[config.mk]
export PLATFORM = asap7
export DESIGN_NAME = sha_header_feeder
export DESIGN_NICKNAME = d
export VERILOG_FILES = /design/src/rtl/sha_header_feeder.sv
export SDC_FILE = /design/constraint.sdc
export NUM_CORES = 1
export LEC_CHECK = 0
export BUFFER_PORTS_ARGS = -buffer_cell BUFx2_ASAP7_75t_R
export CELL_PAD_IN_SITES_DETAIL_PLACEMENT = 1
export CELL_PAD_IN_SITES_GLOBAL_PLACEMENT = 1
export CORE_AREA = 1 1 32 32.2
export CORNER = TC
export DETAILED_ROUTE_END_ITERATION = 6
export DIE_AREA = 0 0 33 33.2
export PLACE_DENSITY_LB_ADDON = 0.1
export SYNTH_ARGS = -nofsm -noshare
export SYNTH_HDL_FRONTEND = slang
export SYNTH_SLANG_ARGS = --single-unit
export TNS_END_PERCENT = 1
[constraint.sdc]
# times in ps, capacitances in fF
create_clock -name clk -period 750 [get_ports clk]
set_input_delay 75 -clock clk [delete_from_list [all_inputs] [get_ports clk]]
set_output_delay 75 -clock clk [all_outputs]
set_load 3 [all_outputs]
[src/rtl/sha_header_feeder.sv]
// ---------------------------------------------------------------------------
// sha_header_feeder
//  Upstream stage of sha_simple_core for the mining datapath. Loads one
//  80-byte block header (20 x 32-bit words, word 19 = starting nonce), then
//  sweeps the nonce up to nonce_end, issuing one double-block hash job every
//  2**CYCLESWIDTH cycles. Each job is started with a one-cycle core_rst and
//  fed the padded message words on M. The nonce of the job whose hash is
//  currently on the core output is presented on result_nonce with
//  result_valid.
//
//  Ports
//   clk, rst_n            clock, asynchronous active-low reset
//   hdr_valid/hdr_ready   header word handshake, hdr_word carries the word
//   nonce_end             last nonce of the sweep, sampled with word 19
//   abort                 abandon the sweep, return to IDLE next cycle
//   core_rst, M           control and message stream to sha_simple_core
//   result_valid/_nonce   core hash valid and the nonce that produced it
//   busy, done            sweep in progress / final result pulse
// ---------------------------------------------------------------------------
module sha_header_feeder #(
  parameter int CYCLESWIDTH = 7,
  parameter int HDR_WORDS   = 20
) (
  input  logic        clk,
  input  logic        rst_n,
  input  logic        hdr_valid,
  input  logic [31:0] hdr_word,
  output logic        hdr_ready,
  input  logic [31:0] nonce_end,
  input  logic        abort,
  output logic        core_rst,
  output logic [31:0] M,
  output logic        result_valid,
  output logic [31:0] result_nonce,
  output logic        busy,
  output logic        done
);

  localparam int IDX_W = $clog2(HDR_WORDS);

  typedef enum logic [1:0] {S_IDLE, S_LOAD, S_RUN, S_DRAIN} state_t;

  state_t                 state_q, state_d;
  logic [IDX_W-1:0]       idx_q, idx_d;
  logic [CYCLESWIDTH-1:0] t_q, t_d;
  logic [31:0]            nonce_q, nonce_d;
  logic [31:0]            end_q, end_d;
  logic [31:0]            tag_q, tag_d;
  logic                   first_q, first_d;
  logic [31:0]            hdr_q [HDR_WORDS];
  logic [31:0]            hdr_d [HDR_WORDS];

  logic t_zero;
  logic t_last;
  logic last_word;

  assign t_zero    = (t_q == '0);
  assign t_last    = (t_q == '1);
  assign last_word = (idx_q == IDX_W'(HDR_WORDS - 1));

  always_comb begin
    state_d = state_q;
    idx_d   = idx_q;
    t_d     = t_q;
    nonce_d = nonce_q;
    end_d   = end_q;
    tag_d   = tag_q;
    first_d = first_q;
    hdr_d   = hdr_q;
    if (abort) begin
      // Abort overrides everything, including a simultaneous word-19 transfer.
      state_d = S_IDLE;
      idx_d   = '0;
      t_d     = '0;
      nonce_d = '0;
      end_d   = '0;
      tag_d   = '0;
      first_d = 1'b0;
    end else begin
      case (state_q)
        S_IDLE: begin
          state_d = S_LOAD;
          idx_d   = '0;
          t_d     = '0;
        end
        S_LOAD: begin
          if (hdr_valid) begin
            hdr_d[idx_q] = hdr_word;
            if (last_word) begin
              nonce_d = hdr_word;
              end_d   = nonce_end;
              t_d     = '0;
              idx_d   = '0;
              first_d = 1'b1;
              state_d = S_RUN;
            end else begin
              idx_d = idx_q + 1'b1;
            end
          end
        end
        S_RUN: begin
          t_d = t_q + 1'b1;
          // No result is pending at the first job start of a sweep.
          if (t_zero) first_d = 1'b0;
          if (t_last) begin
            tag_d = nonce_q;
            if (nonce_q == end_q) state_d = S_DRAIN;
            else                  nonce_d = nonce_q + 32'd1;
          end
        end
        S_DRAIN: begin
          t_d = t_q + 1'b1;
          if (t_zero) begin
            state_d = S_IDLE;
            tag_d   = '0;
          end
        end
        default: state_d = S_IDLE;
      endcase
    end
  end

  always_ff @(posedge clk or negedge rst_n) begin
    if (!rst_n) begin
      state_q <= S_IDLE;
      idx_q   <= '0;
      t_q     <= '0;
      nonce_q <= '0;
      end_q   <= '0;
      tag_q   <= '0;
      first_q <= 1'b0;
    end else begin
      state_q <= state_d;
      idx_q   <= idx_d;
      t_q     <= t_d;
      nonce_q <= nonce_d;
      end_q   <= end_d;
      tag_q   <= tag_d;
      first_q <= first_d;
    end
  end

  // Header storage is pure data; it is always written before it is read.
  always_ff @(posedge clk) begin
    hdr_q <= hdr_d;
  end

  always_comb begin
    hdr_ready    = (state_q == S_LOAD);
    busy         = (state_q == S_RUN) || (state_q == S_DRAIN);
    core_rst     = (state_q == S_RUN) && t_zero;
    result_valid = t_zero && (((state_q == S_RUN) && !first_q) || (state_q == S_DRAIN));
    done         = (state_q == S_DRAIN) && t_zero && !abort;
    result_nonce = tag_q;
    // Block 1 carries header words 0..15; block 2 carries words 16..18, the
    // live nonce, then SHA-256 padding for a 640-bit message.
    M = '0;
    if (state_q == S_RUN) begin
      if (t_q < CYCLESWIDTH'(16))
        M = hdr_q[IDX_W'(t_q[3:0])];
      else if (t_q >= CYCLESWIDTH'(64) && t_q <= CYCLESWIDTH'(66))
        M = hdr_q[IDX_W'(16) + IDX_W'(t_q[1:0])];
      else if (t_q == CYCLESWIDTH'(67))
        M = nonce_q;
      else if (t_q == CYCLESWIDTH'(68))
        M = 32'h8000_0000;
      else if (t_q == CYCLESWIDTH'(79))
        M = 32'h0000_0280;
    end
  end

endmodule

After elaboration in Yosys (flattened, before gate mapping)
Cells that the tools add are included.
{ "word_totals": {"regBits": 751, "output_inout_bits": 69, "input_bits": 68, "wordCells": 135} }
{ "op_classes": {"n_mux": 49, "reduce_logical": 28, "magnitude_cmp": 7, "bitwise_logic": 4, "eq_ne": 16, "n_addsub": 4} }
{ "op_table": {"columns": ["cell", "n"], "rows": [
  ["two-way mux 32 bit", 22],
  ["bitwise mux 640 bit", 1],
  ["binary-select mux 32 bit (select 5 bit)", 2],
  ["demux 32 bit (select 5 bit)", 1],
  ["case mux 32 bit (2 select lines)", 2],
  ["adder 32 x 1 -> 32 bit (second input constant)", 1],
  ["== test 32 bit", 1],
  ["== test 7 bit (second input constant)", 4],
  ["two-way mux 7 bit", 3],
  ["case mux 7 bit (3 select lines)", 1],
  [">= comparator 6 bit (second input constant)", 3],
  ["two-way mux 5 bit", 3],
  ["!= test 3 bit (second input constant)", 5],
  ["two-way mux 2 bit", 6],
  ["inverter 5 -> 6 bit", 2],
  ["two-way mux 10 bit", 1],
  ["case mux 5 bit (2 select lines)", 1],
  ["AND reduction 5 bit", 2],
  ["AND reduction 3 bit", 3],
  ["nonzero test 3 bit", 3],
  ["case mux 2 bit (4 select lines)", 1],
  ["adder 7 x 1 -> 7 bit (second input constant)", 1],
  [">= comparator 7 bit (second input constant)", 1],
  ["<= comparator 7 bit (second input constant)", 1],
  ["22 further kinds", 37]
]} }

Depth between registers and ports, before layout
Gate-level depths: netlist of run 1.
{ "logic_depth": {"word_depth": 8, "mapped_depth": 9, "mapped_depth_nobuf": 6} }

Worst setup path before layout of run 1
Ideal clock, no wire load.
{ "synth_timing": {"path_kind": "reg-to-output", "startpoint": "register t_q[0]", "endpoint": "output M[27]", "n_path_buf": 4, "t_arrival_ps": 315.8, "setup_slack_ps": 359.2, "path_stages_with_launch": 9, "t_required_ps": 675.0, "path_cell_list": "DFFASRHQNx1 -> BUFx2 -> BUFx2 -> BUFx2 -> BUFx2 -> OA211x2 -> AO21x1 -> AND2x2 -> OA21x2"} }
{ "synth_between": {"elab_chain_cells": 8, "elab_cells_between_ends": 18, "cone_classes": "1 x add/sub; 3 x order compare; 1 x eq/ne; 10 x mux; 2 x bitwise; 1 x reduce/logical"} }
{ "synth_lines": {"columns": ["item", "line", "source"], "rows": [
  ["from (decl)", "45", "logic [CYCLESWIDTH-1:0] t_q, t_d;"],
  ["from (signal assigned)", "135", "t_q <= t_d;"],
  ["adder 5 x 2 -> 5 bit", "162", "M = hdr_q[IDX_W'(16) + IDX_W'(t_q[1:0])];"],
  ["inverter 5 -> 6 bit (not written as such)", "162", null],
  ["binary-select mux 32 bit (select 5 bit)", "162", null],
  ["two-way mux 32 bit (not written as such) (2 in series)", "162", null],
  ["two-way mux 32 bit", "161", "else if (t_q >= CYCLESWIDTH'(64) && t_q <= CYCLESWIDTH'(66))"],
  ["two-way mux 32 bit (*)", "159", "if (t_q < CYCLESWIDTH'(16))"],
  ["two-way mux 32 bit (*)", "158", "if (state_q == S_RUN) begin"],
  ["to (decl)", "32", "output logic [31:0] M,"]
]} }
Every way passes the cells marked *; elsewhere a longest branch is shown, timed or not. The select of a mux whose other input is x is not followed.

Final worst setup path of run 1
{ "layout_timing": {"startpoint": "register t_q[0]", "endpoint": "output M[11]"} }
The elaborated chain is that of the path after synthesis.

==> results of run 1 <==
## report_power, final
group,switching (W),leakage (nW),internal [W]
combinational,0.000402,335,0.000423
clock,0.000407,27.1,0.000481
sequential,0.000106,146,0.00121
## final timing paths
check                                                to  slack (ps)
max reg2reg                        hdr_q[281]$_DFFE_PP_         192
min in group clk                   end_q[5]$_DFFE_PN0P_          12
max                                               M[11]          99
min reg2reg                 result_nonce[6]$_DFFE_PN0P_          57
min                         result_nonce[8]$_DFFE_PN0P_          10
max in group asynchronous  result_nonce[23]$_DFFE_PN0P_         640
## tightest hold or removal path, cell delays in order
cell	delay, ps
BUFx2	13
BUFx3	15
BUFx6f	46
## logic make-up after synthesis
kind of cell,count (synthesis),share of synthesized area (%)
compound gates,1344,26.69
xor+xnor,36,1.122
buf+inv,752,8.966
flops,719,42.64
other cells,1,0.008501
simple gates,1198,20.58
## registers in the layout, indices dropped and copies added, names as in the netlist
signal        cells
result_nonce     32
state_q           2
end_q            32
first_q           1
t_q               7
hdr_q           608
nonce_q          32
idx_q             5
## repair_timing
action	CTS	global route
setup endpoints to repair	0	0
hold buffers	48	0
endpoints found under the hold margin	37	0
## metal layers
layer	global-route usage, %	routed length, um	share of wire [%]
M2	34.05	5191	41
M3	27.33	6060	48
M4	2.447	1117	8.9
M5	1.643	203	1.6
M6	0	0	0
M7	0	0	0
## cell usage after synthesis, types with 2 or more instances
| cell type | instances | area, sq um |
|---|---|---|
| INVx1 | 347 | 15.18 |
| BUFx3 | 68 | 5.949 |
| AND3x1 | 63 | 5.511 |
| AO22x2 | 8 | 1.166 |
| AND2x2 | 84 | 7.348 |
| BUFx2 | 329 | 23.98 |
| BUFx6f | 5 | 0.7290 |
| AOI21x1 | 12 | 1.400 |
| OR2x2 | 44 | 3.849 |
| AOI22x1 | 12 | 1.750 |
| BUFx4f | 2 | 0.2333 |
| OAI21x1 | 72 | 8.398 |
| OA21x2 | 245 | 25.00 |
| NOR2x1 | 460 | 40.24 |
| AND5x1 | 7 | 0.8165 |
| DFFASRHQNx1 | 111 | 42.08 |
| OR5x1 | 4 | 0.4666 |
| OR3x1 | 122 | 10.67 |
| NAND2x1 | 389 | 34.03 |
| AO21x1 | 603 | 52.75 |
| AND4x1 | 10 | 1.021 |
| OA211x2 | 312 | 36.39 |
| AO32x1 | 45 | 5.249 |
| DFFHQNx1 | 608 | 177.3 |
| OAI22x1 | 32 | 4.666 |
| XNOR2x2 | 35 | 5.613 |
| OR4x1 | 10 | 1.021 |
## through the flow
stage                     instances  area (sq um)  setup WS, ps  util (%)
after floorplan                4160         519.3         359.2         -
after global placement         4228         512.4         224.6     53.34
after detailed placement       4228         512.4         220.7     53.34
after CTS                      4348         533.6         110.6     55.54
after global routing           4348         533.6         92.53     55.54
final                          4348         533.6         99.03     55.54
## area by class of cell
cell class | count | area, sq um
clock buffers | 66 | 17.12
clock inverters | 6 | 0.5395
fillers | 6711 | 427.2
inverters | 348 | 15.31
multi-input cells | 2578 | 249.0
flip-flops and latches | 719 | 219.4
well taps | 288 | 8.398
tie cells | 111 | 4.855
repair buffers | 232 | 19.03
==> flow_results.org, run 1 <==
** Die
- The die is 33 um wide.
- Top-level I/O count :: about 140
- Effective utilization at floorplan :: approximately 54%
- CORE AREA :: about 960 sq um
- The floorplan step defined a die boundary enclosing approximately 1100 sq um.
- The floorplan has approximately 120 rows.
- The floorplan step set the die height to about 33 um.

** Timing
- Worst-Margin Slew :: around 350 ps
- Setup violators final :: 0
- Setup total negative slack on the finished layout was measured at 0 ps.
- Final number of max-transition violations :: 72
- For this run, the top clock speed supported by timing is 1.536 GHz.
- Minimum hold slack :: between 10 and 15 ps
- Count of final hold-check violations :: 0
- Headroom to the max-slew limit came out at -9.510%.
- Portion of the clock cycle consumed by the worst path in the final layout :: between 80 and 90%
- Unrepaired setup endpoints after global routing :: no
- Counting I/O delays and the setup requirement, the final critical path takes around 650 ps.
- For the final database, setup skew stands at 10.79 ps.

** CTS
- Clock-pin slew was measured on the worst setup and hold paths at roughly 16 ps.
- The tree is rooted in a BUFx8.
- Clock tree from TritonCTS :: built
- Clock tree sinks :: 719
- In this run, CTS created clock tree buffers numbering 40.
- CTS Buffer Depth :: 3
- The H-tree generated during clock tree synthesis spans 2 levels.
- Resize count post-CTS :: 0
- Post-CTS timing repair inserted 0 buffers for setup.
- The clock reaches the later pin of the worst-skew pair after between 90 and 100 ps.

** Layout
- Leaving out fill and tap cells, the most frequent cell in the layout is DFFHQNx1.
- Compared with the post-synthesis result, the final layout area differs by 3.707%.
- Ant. Diodes :: 0
- In the final layout, the share of cells above drive strength 1 is approximately 26%.
- Commonest non-fill, non-tap cells in the layout :: DFFHQNx1, AO21x1, NOR2x1
- After the last flow step, the layout net total stands at around 4100.

** Setup path
- Sequence of cells on the critical path :: BUFx10, OA211x2, OR3x1, AND3x1, OA21x2, OA21x2, BUFx2
- Startpoint kind of the worst setup timing path :: flop
- By instance count, the cell type seen most on the critical path is OA21x2.
- By startpoint and endpoint, the worst setup path is classified as flop to output pin.
- Of all nets on the critical path, the largest fanout is between 100 and 150.
- The number of buffers and inverters on the critical path is 2.
- Element type at the critical path end :: output pin
- Tracing the worst setup path back leads to its startpoint at t_q[0]$_DFFE_PN0P_.
- The worst register-to-register path begins at state_q[0]$_DFFE_PN0P_.
- Crit path max-delay family :: compound AO/OA/AOI/OAI gates
- STA puts the critical path data required time at around 680 ps.
- The worst register-to-register path has a depth of 8.
- Levels on crit path :: 7
- Among all stages on the critical path, the largest delay is contributed by OA211x2.
- The largest single stage delay on the critical path is 114 ps.
- Critical path arrival :: between 500 and 600 ps

** Logic synthesis
- In the synthesized netlist, the number of instances is ~4000.
- The most used flip-flop cell after synthesis is DFFHQNx1.
- Post-synth cell types :: 38
- Combined area of all synthesized cells :: 514.5 sq um
- Post-synthesis async set-or-reset flop share :: around 15%
- In this run, synthesis produced a sequential element count of about 720.
- After synthesis, the mean cell area works out to roughly 0.13 sq um.
- Of the synthesized area, sequential elements account for 42.64%.
- Ys Warns :: 1

** Detailed routing
- In this run, the number of DRC markers left after iteration 0 of detailed routing was around 890.
- In this run the remaining antenna-violating nets after routing total 0.
- DRC errors left :: 0
- After detailed routing, the number of vias per cell comes to about 8.
- The first TritonRoute pass finished after 4 iterations.
- After detailed routing, the average wire length per cell comes to ~2.9 um.
- Routed Wire Length :: 12.57 mm
- For this block, the via count after detailed routing is ~36000.

** Global route
- The via count of the first global-routing pass came to roughly 32000.
- The first global-routing pass estimated roughly 19 mm of wire.
- Entering global routing, the biggest net connects 145 pins.
- Global routing consumed, over all layers together, ~13% of the routing resources.
- For this run the aggregate overflow at the end of global routing stands at 0.

** Outcome
- The run finished, with violations left.
- The final reports fail on slew limit.

** Pwr
- Overall power :: around 0.003 W
- For this design the ratio of total power to cell area is about 5700 nW/um^2.
- Leakage power of the design :: 508.5 nW
- Across the VDD grid, the largest voltage drop is about 2.3 mV.

** Place
- At the end of routability-driven placement, the weighted congestion stood at roughly 0.56.
- Number of buffer cells added on primary ports :: around 140
- Post-DP HPWL :: approximately 7.4 mm

** Hold path
- In this run the worst hold path is classified as input pin to asynchronous set/reset pin.

** Job
- Max Cap Violations :: 0
Note: power is estimated with default switching activity, not from simulation.
==> run 2, diff against run 1 <==
CORE_AREA = 1 1 33.7 30.6   (was 1 1 32 32.2)
DIE_AREA = 0 0 34.7 31.6   (was 0 0 33 33.2)
SLEW_MARGIN = 25   (was unset)
==> run 2 against run 1 <==
Compared with the run above: the flow now finishes without violations; sequential power about the same; highest routed layer unchanged; cell area rose by 0.35%; die area barely moved; largest cell class unchanged; wire length down 2.4%; sequential cell count is the same; clock power down 5.5%.
==> flow_results.org, run 2 (synthesis gave the netlist of run 1 again) <==
** Pwr
- Logic gate share of total power :: between 20% and 30%
- The share of total power dissipated in the clock network is 28.0%.
- VDD sags by at most around 3.2 mV.
- Leakage power of the design :: about 520 nW
- The internal portion of the total power is roughly 0.0021 W.
- Pwr Density :: 5601 nW/um^2
- Switching power share of the total :: ~31%
- Registers are responsible for about 44% of the overall power.
- Switching component of the power :: 0.0009319 W

** Timing
- For the pin with the worst max-slew slack, the measured transition is about 230 ps.
- Slew Limit Headroom :: ~30%
- Setup Total Neg Slack :: 0 ps
- Final Worst Setup Slack :: 111.3 ps
- Achievable Freq :: 1.566 GHz
- Final number of max-transition violations :: 0
- The clock arrives with 11.25 ps of skew.
- Setup repair after global routing left no endpoint under its margin.
- The hold violation count in the final report is 0.
- The clock period could shrink to between 600 and 700 ps.
- Setup violators final :: 0
- The final critical path takes up between 80% and 90% of the cycle.

** Place
- Detailed placement ended at an HPWL of around 7.5 mm.
- Routability-driven placement finished with a final weighted congestion of ~0.57.
- During placement, the flow inserted port buffers numbering about 140.
- Post-placement worst setup slack :: around 220 ps

** CTS
- The later pin in the worst-skew pair is clocked with a latency of approximately 100 ps.
- The H-tree was split into 2 levels.
- CTS Buffer Depth :: 3
- Clock slew at the register clock pins of the worst setup and hold paths :: 19 ps
- TritonCTS built the clock tree.
- The number of gates resized after CTS was 0.
- The number of clock buffers added by TritonCTS is between 40 and 50.
- Buffers added to address setup during post-CTS repair amount to 0.
- After clock tree synthesis, the flow added hold-fix buffers numbering 26.
- The root buffer cell chosen for the clock tree is BUFx8.
- Clock tree sinks :: 719

** Detailed routing
- For this block, the via count after detailed routing is ~36000.
- After detailed routing, the number of vias per cell comes to 8.213.
- In the detailed route, the total length drawn on M4 is between 1 and 1.5 mm.
- For this run, design rule violations remaining after detail routing come to 0.
- WL/cell :: about 2.8 um
- M2 Routed Length :: around 5.2 mm
- DRT antenna net count :: 0
- Detailed-router iteration count before antenna repair :: 4
- For this block, the initial DRC count from the detailed router was roughly 700.
- Routed M3 length :: around 5.8 mm
- The routed design has 12.27 mm of wire.

** Global route
- Entering global routing, the biggest net connects 165 pins.
- Total global routing overflow :: 0
- Global routing used between 10% and 20% of the available tracks across all layers.
- First-pass GRT wire length :: roughly 18 mm
- Via count of the first global-routing pass :: between 30000 and 40000

** Hold path
- In this run the worst hold path is classified as input pin to flop.
- Hold Crit Start :: nonce_end[23]

** Layout
- Count of nets after finishing :: ~4100
- Leaving out fill and tap cells, the most frequent cell in the layout is DFFHQNx1.
- After filler insertion, the fill cell instance count of the layout stands at 6642.
- Largest Register :: hdr_q
- The number of antenna diodes in the final layout is 0.
- The register with the most flip-flops in the layout has 608 of them.
- Share of layout cells above drive strength 1 :: 25.74%
- In the layout the commonest cells are DFFHQNx1, AO21x1, NOR2x1.
- Area added between synthesis and finish :: 4.072%

** Setup path
- The startpoint identified for the worst register-to-register timing path is t_q[1]$_DFFE_PN0P_.
- Critical path peak fanout :: between 60 and 70
- STA classifies the critical path endpoint as an output pin.
- Data on the critical path arrives at its endpoint at around 560 ps.
- Startpoint kind of the worst setup timing path :: flop
- Setup slack on the worst flop-to-flop path :: 218 ps
- Worst setup path startpoint :: t_q[1]$_DFFE_PN0P_
- At the worst endpoint, the required time is approximately 680 ps.
- Critical setup path kind :: flop to output pin

** Die
- The floorplan step set the die width to 34.70 um.
- Pin placement for this block handled between 100 and 150 I/O pins.
- The floorplan step set the die height to about 32 um.
- For this configuration, the core starts out at a cell density of between 50% and 60%.
- The total area inside the core boundary comes to about 960 sq um.
- Row count :: around 110
- Floorplan die area :: approximately 1100 sq um

** Job
- Max Cap Violations :: 0

** Outcome
- Outcome :: finished, final reports clean
==> run 2: cell count changes in the layout (fill, tap and decap cells not counted), moves of 2 or more <==
cell,previous run,this run
BUFx2,192,175
BUFx3,28,36
BUFx4f,3,6
BUFx6f,18,16
INVx3,5,10
BUFx16f,36,39
BUFx24,5,7
==> run 2: path summary, 6_finish.rpt <==
check	endpoint	cells past startpoint
setup / recovery	M[9]	8
hold / removal	end_q[23]$_DFFE_PN0P_	2
setup reg to reg	nonce_q[30]$_DFFE_PN0P_	6
hold reg to reg	result_nonce[8]$_DFFE_PN0P_	1
max in group asynchronous	nonce_q[22]$_DFFE_PN0P_	5
min in group asynchronous	end_q[1]$_DFFE_PN0P_	4
==> run 2: worst max-delay path, cell delays in order, from the launching register on <==
cell and delay (ps):
DFFASRHQNx1 110, BUFx6f 52, BUFx24 54, OA211x2 50
OR3x1 28, OA211x2 38, OR3x1 34, OA211x2 41
BUFx2 27
==> run 2: power groups by stage <==
| stage | Combinational [W] | Clock, W | Sequential [W] |
|---|---|---|---|
| after floorplan | 0.000726 | 0 | 0.00131 |
| after global placement | 0.000818 | 0 | 0.00135 |
| after detailed placement | 0.000820 | 0 | 0.00135 |
| after CTS | 0.000827 | 0.000845 | 0.00132 |
| after global routing | 0.000878 | 0.000875 | 0.00132 |
| final | 0.000846 | 0.000839 | 0.00131 |
==> run 2: layout make-up <==
class | instances | area [sq um] | area share [%]
Tie cell | 111 | 4.855 | 0.9067
Timing Repair Buffer | 235 | 22.47 | 4.196
Tap cell | 273 | 7.961 | 1.487
Clock inverter | 13 | 1.371 | 0.2559
Multi-Input combinational cell | 2578 | 249.0 | 46.50
Clock buffer | 60 | 15.16 | 2.832
Sequential cell | 719 | 219.4 | 40.97
Inverter | 348 | 15.31 | 2.859
==> run 2: metrics by stage <==
stage	util [%]	power, W	hold WS [ps]	instances	area (sq um)
final	55.69	0.002999	7.554	4337	535.5
after global routing	55.69	0.003071	0.2785	4337	535.5
after CTS	55.23	0.002987	0.07683	4319	531.0
after detailed placement	53.32	0.002169	57.49	4220	512.6
after global placement	53.32	0.002167	57.06	4220	512.6
after floorplan	-	0.002035	53.84	4160	519.3
==> run 2: metal layers <==
layer / part of all wire, % / global-route usage, %
M7: 0 / 0
M5: 1.7 / 1.733
M3: 47 / 25.89
M4: 9.0 / 2.502
M2: 42 / 33.95
M6: 0 / 0
==> run 3, diff against run 2 <==
CORE_AREA = 1 1 35 31.8   (was 1 1 33.7 30.6)
DIE_AREA = 0 0 36 32.8   (was 0 0 34.7 31.6)
clock period = 650 ps   (was 750 ps; I/O delays follow)
==> run 3 against run 2 <==
Compared with the run above: worst setup slack worse by 81 ps; first-iteration DRC count up 23%; utilization shrank 3.7 points; sequential power rose by 15%; critical path type unchanged; die area grew 7.7%; sequential share of layout area shrank 0.24 points; critical path depth up 1; combinational power up 14%; largest power group unchanged.
==> flow_results.org, run 3 (synthesis gave the netlist of run 1 again) <==
** Layout
- Share of layout cells above drive strength 1 :: between 20% and 30%
- In the final design database the tool counted 4118 nets.
- The library cell used most frequently in the layout, excluding fill and tap cells, is DFFHQNx1.
- Area added between synthesis and finish :: 4.693%
- hdr_q holds more flip-flops than any other register.
- The filler cells instantiated in the layout total around 7000.
- Leaving out fill and tap cells, the most frequent cells in the layout are DFFHQNx1, AO21x1, NOR2x1.
- The register with the most flip-flops in the layout has 608 of them.
- Ant. Diodes :: 0

** Hold path
- The tightest min-delay check is of the input pin to flop type.

** Place
- Post-DP HPWL :: roughly 7.4 mm
- Routability-driven placement finished with a final weighted congestion of 0.5711.
- Number of buffer cells added on primary ports :: between 100 and 150

** Timing
- Worst-Margin Slew :: 224.3 ps
- Portion of the clock cycle consumed by the worst path in the final layout :: 95.34%
- Setup violations remaining at the end of the flow were counted as 0.
- Measured against its own limit, the worst slew margin works out to between 20% and 30%.
- Summed over all failing endpoints, the final setup total negative slack is 0 ps.
- Derived from the worst setup path, the maximum achievable clock frequency is ~1.6 GHz.
- Final number of max-transition violations :: 0
- Final Skew :: 10.52 ps
- Final min period :: slightly above 600 ps
- The hold violation count in the final report is 0.
- Unrepaired setup endpoints after global routing :: no

** CTS
- CTS Buffer Depth :: 3
- Root buffer cell :: BUFx8
- Resize count post-CTS :: 0
- Counting every sink on the clock net gives slightly above 700.
- Num CTS Buffers :: about 40
- Clock slew at the register clock pins of the worst setup and hold paths :: 18 ps
- Clock tree from TritonCTS :: built
- Number of H-tree levels :: 2
- Clock latency on the worst-skew pair, taken at its later pin, is about 100 ps.

** Global route
- Grt M4 use :: under 10%
- The first global-routing pass estimated between 15 and 20 mm of wire.
- M2 is the most crowded layer.
- Global Route M2 Usage :: around a third
- Global routing used 24.34% of the available M3 tracks.
- Global routing finished with a remaining overflow of 0.
- The via count of the first global-routing pass was around 32000.
- Entering global routing, the biggest net connects between 100 and 150 pins.
- GRT Util Overall :: 12.40%

** Setup path
- At the worst endpoint, the arrival time is between 500 and 600 ps.
- For this design, the slowest cell found on the critical path is DFFASRHQNx1.
- In this run the worst path has a maximum fanout of 72.
- Most prevalent standard cell on the critical path :: OA211x2
- Required time reported for the critical path endpoint :: between 500 and 600 ps
- Startpoint kind of the worst setup timing path :: flop
- Sequence of cells on the critical path :: BUFx10, BUFx24, BUFx24, OA211x2, OR3x1, OA211x2, OR3x1, OA211x2, BUFx2
- Delay of the slowest critical-path stage :: 83 ps
- The worst setup path is of the flop to output pin kind.
- Element type at the critical path end :: output pin

** Outcome
- Outcome :: finished, final reports clean

** Job
- Across the run, the number of max-cap violations was 0.

** Die
- The die is around 36 um wide.
- The die covers ~1200 sq um.
- between 100 and 150 I/O pins were placed.
- The initial utilization of the core area, before any placement, comes to ~50%.
- The core region is a little over 1000 sq um.
- The floorplan has around 110 rows.
- Vertical die dimension :: 32.80 um

** Detailed routing
- Average vias per placed instance :: around 8.2
- The first detailed-routing pass ran for 5 iterations.
- The routed layout has 35640 vias.
- DRC errors left :: 0
- In this run the remaining antenna-violating nets after routing total 0.
- Routed Wire Length :: ~13 mm
- Dividing the detail-routed wire length by the instance count gives between 2 and 3 um.
- For this block, the initial DRC count from the detailed router was ~860.

** Pwr
- Leakage power of the design :: ~520 nW
- IR analysis of the VDD net gives a maximum drop of around 2.4 mV.
- Overall power consumption after layout is estimated at 0.003487 W.
- Dividing total power by cell area gives a power density of about 6500 nW/um^2.
[run 3: cell types whose count changed in the layout (fill, tap and decap cells not counted), moves of 2 or more]
cell / delta
BUFx10: +3
BUFx2: +16
BUFx24: +4
BUFx3: -10
BUFx4f: -2
BUFx6f: +8
[run 3: worst paths after layout]
path,end,slack (ps),from,cells past startpoint
worst max-delay path,M[7],30,t_q[1]$_DFFE_PN0P_,9
worst min register to register,result_nonce[5]$_DFFE_PN0P_,56,result_nonce[5]$_DFFE_PN0P_,1
worst min-delay path,end_q[25]$_DFFE_PN0P_,11,nonce_end[25],3
min in group asynchronous,result_nonce[8]$_DFFE_PN0P_,14,rst_n,4
max in group asynchronous,nonce_q[29]$_DFFE_PN0P_,519,rst_n,5
worst max register to register,nonce_q[30]$_DFFE_PN0P_,136,t_q[1]$_DFFE_PN0P_,7
[run 3: worst max-delay path: cells and delay by family (launching register included)]
family / cells / cell delay, ps
compound gates: 3 / 131
simple gates: 2 / 60
flops: 1 / 83
buf+inv: 4 / 146
[run 3: what timing repair did]
item / CTS / global route
setup buffers: 0 / 1
hold buffers: 51 / 0
setup endpoints to repair: 0 / 1
hold endpoints to repair: 60 / 0
[run 3: final cells by class]
type	instances	area, sq um	share of cell area (%)
Clock buffer	60	15.97	2.964
Multi-Input combinational cell	2578	249.0	46.22
Tie cell	111	4.855	0.9013
Inverter	348	15.31	2.842
Clock inverter	14	1.443	0.2680
Sequential cell	719	219.4	40.72
Timing Repair Buffer	251	24.49	4.547
Tap cell	283	8.252	1.532
[run 3: through the flow]
stage,hold slack [ps],instances,instance area (sq um),utilization [%],setup WS [ps]
floorplan,43.84,4160,519.3,-,269.2
global placement,57.41,4227,513.2,49.53,156.7
detailed placement,57.45,4227,513.2,49.53,154.7
CTS,2.393,4352,534.4,51.56,42.22
global route,1.288,4364,538.7,51.98,3.801
finish,11.13,4364,538.7,51.98,30.29
[run 3: power breakdown]
group          internal (W)  total, W  switching, W
Combinational      0.000496  0.000966      0.000470
Clock              0.000524   0.00101      0.000482
Sequential          0.00140   0.00151      0.000118
[run 3: layer usage]
| metal | up-vias | routed length, um |
|---|---|---|
| M4 | 159 | 1037 |
| M7 | - | 0 |
| M3 | 1649 | 5808 |
| M2 | 20450 | 5495 |
| M1 | 13380 | - |
| M5 | 0 | 199 |
| M6 | 0 | 0 |
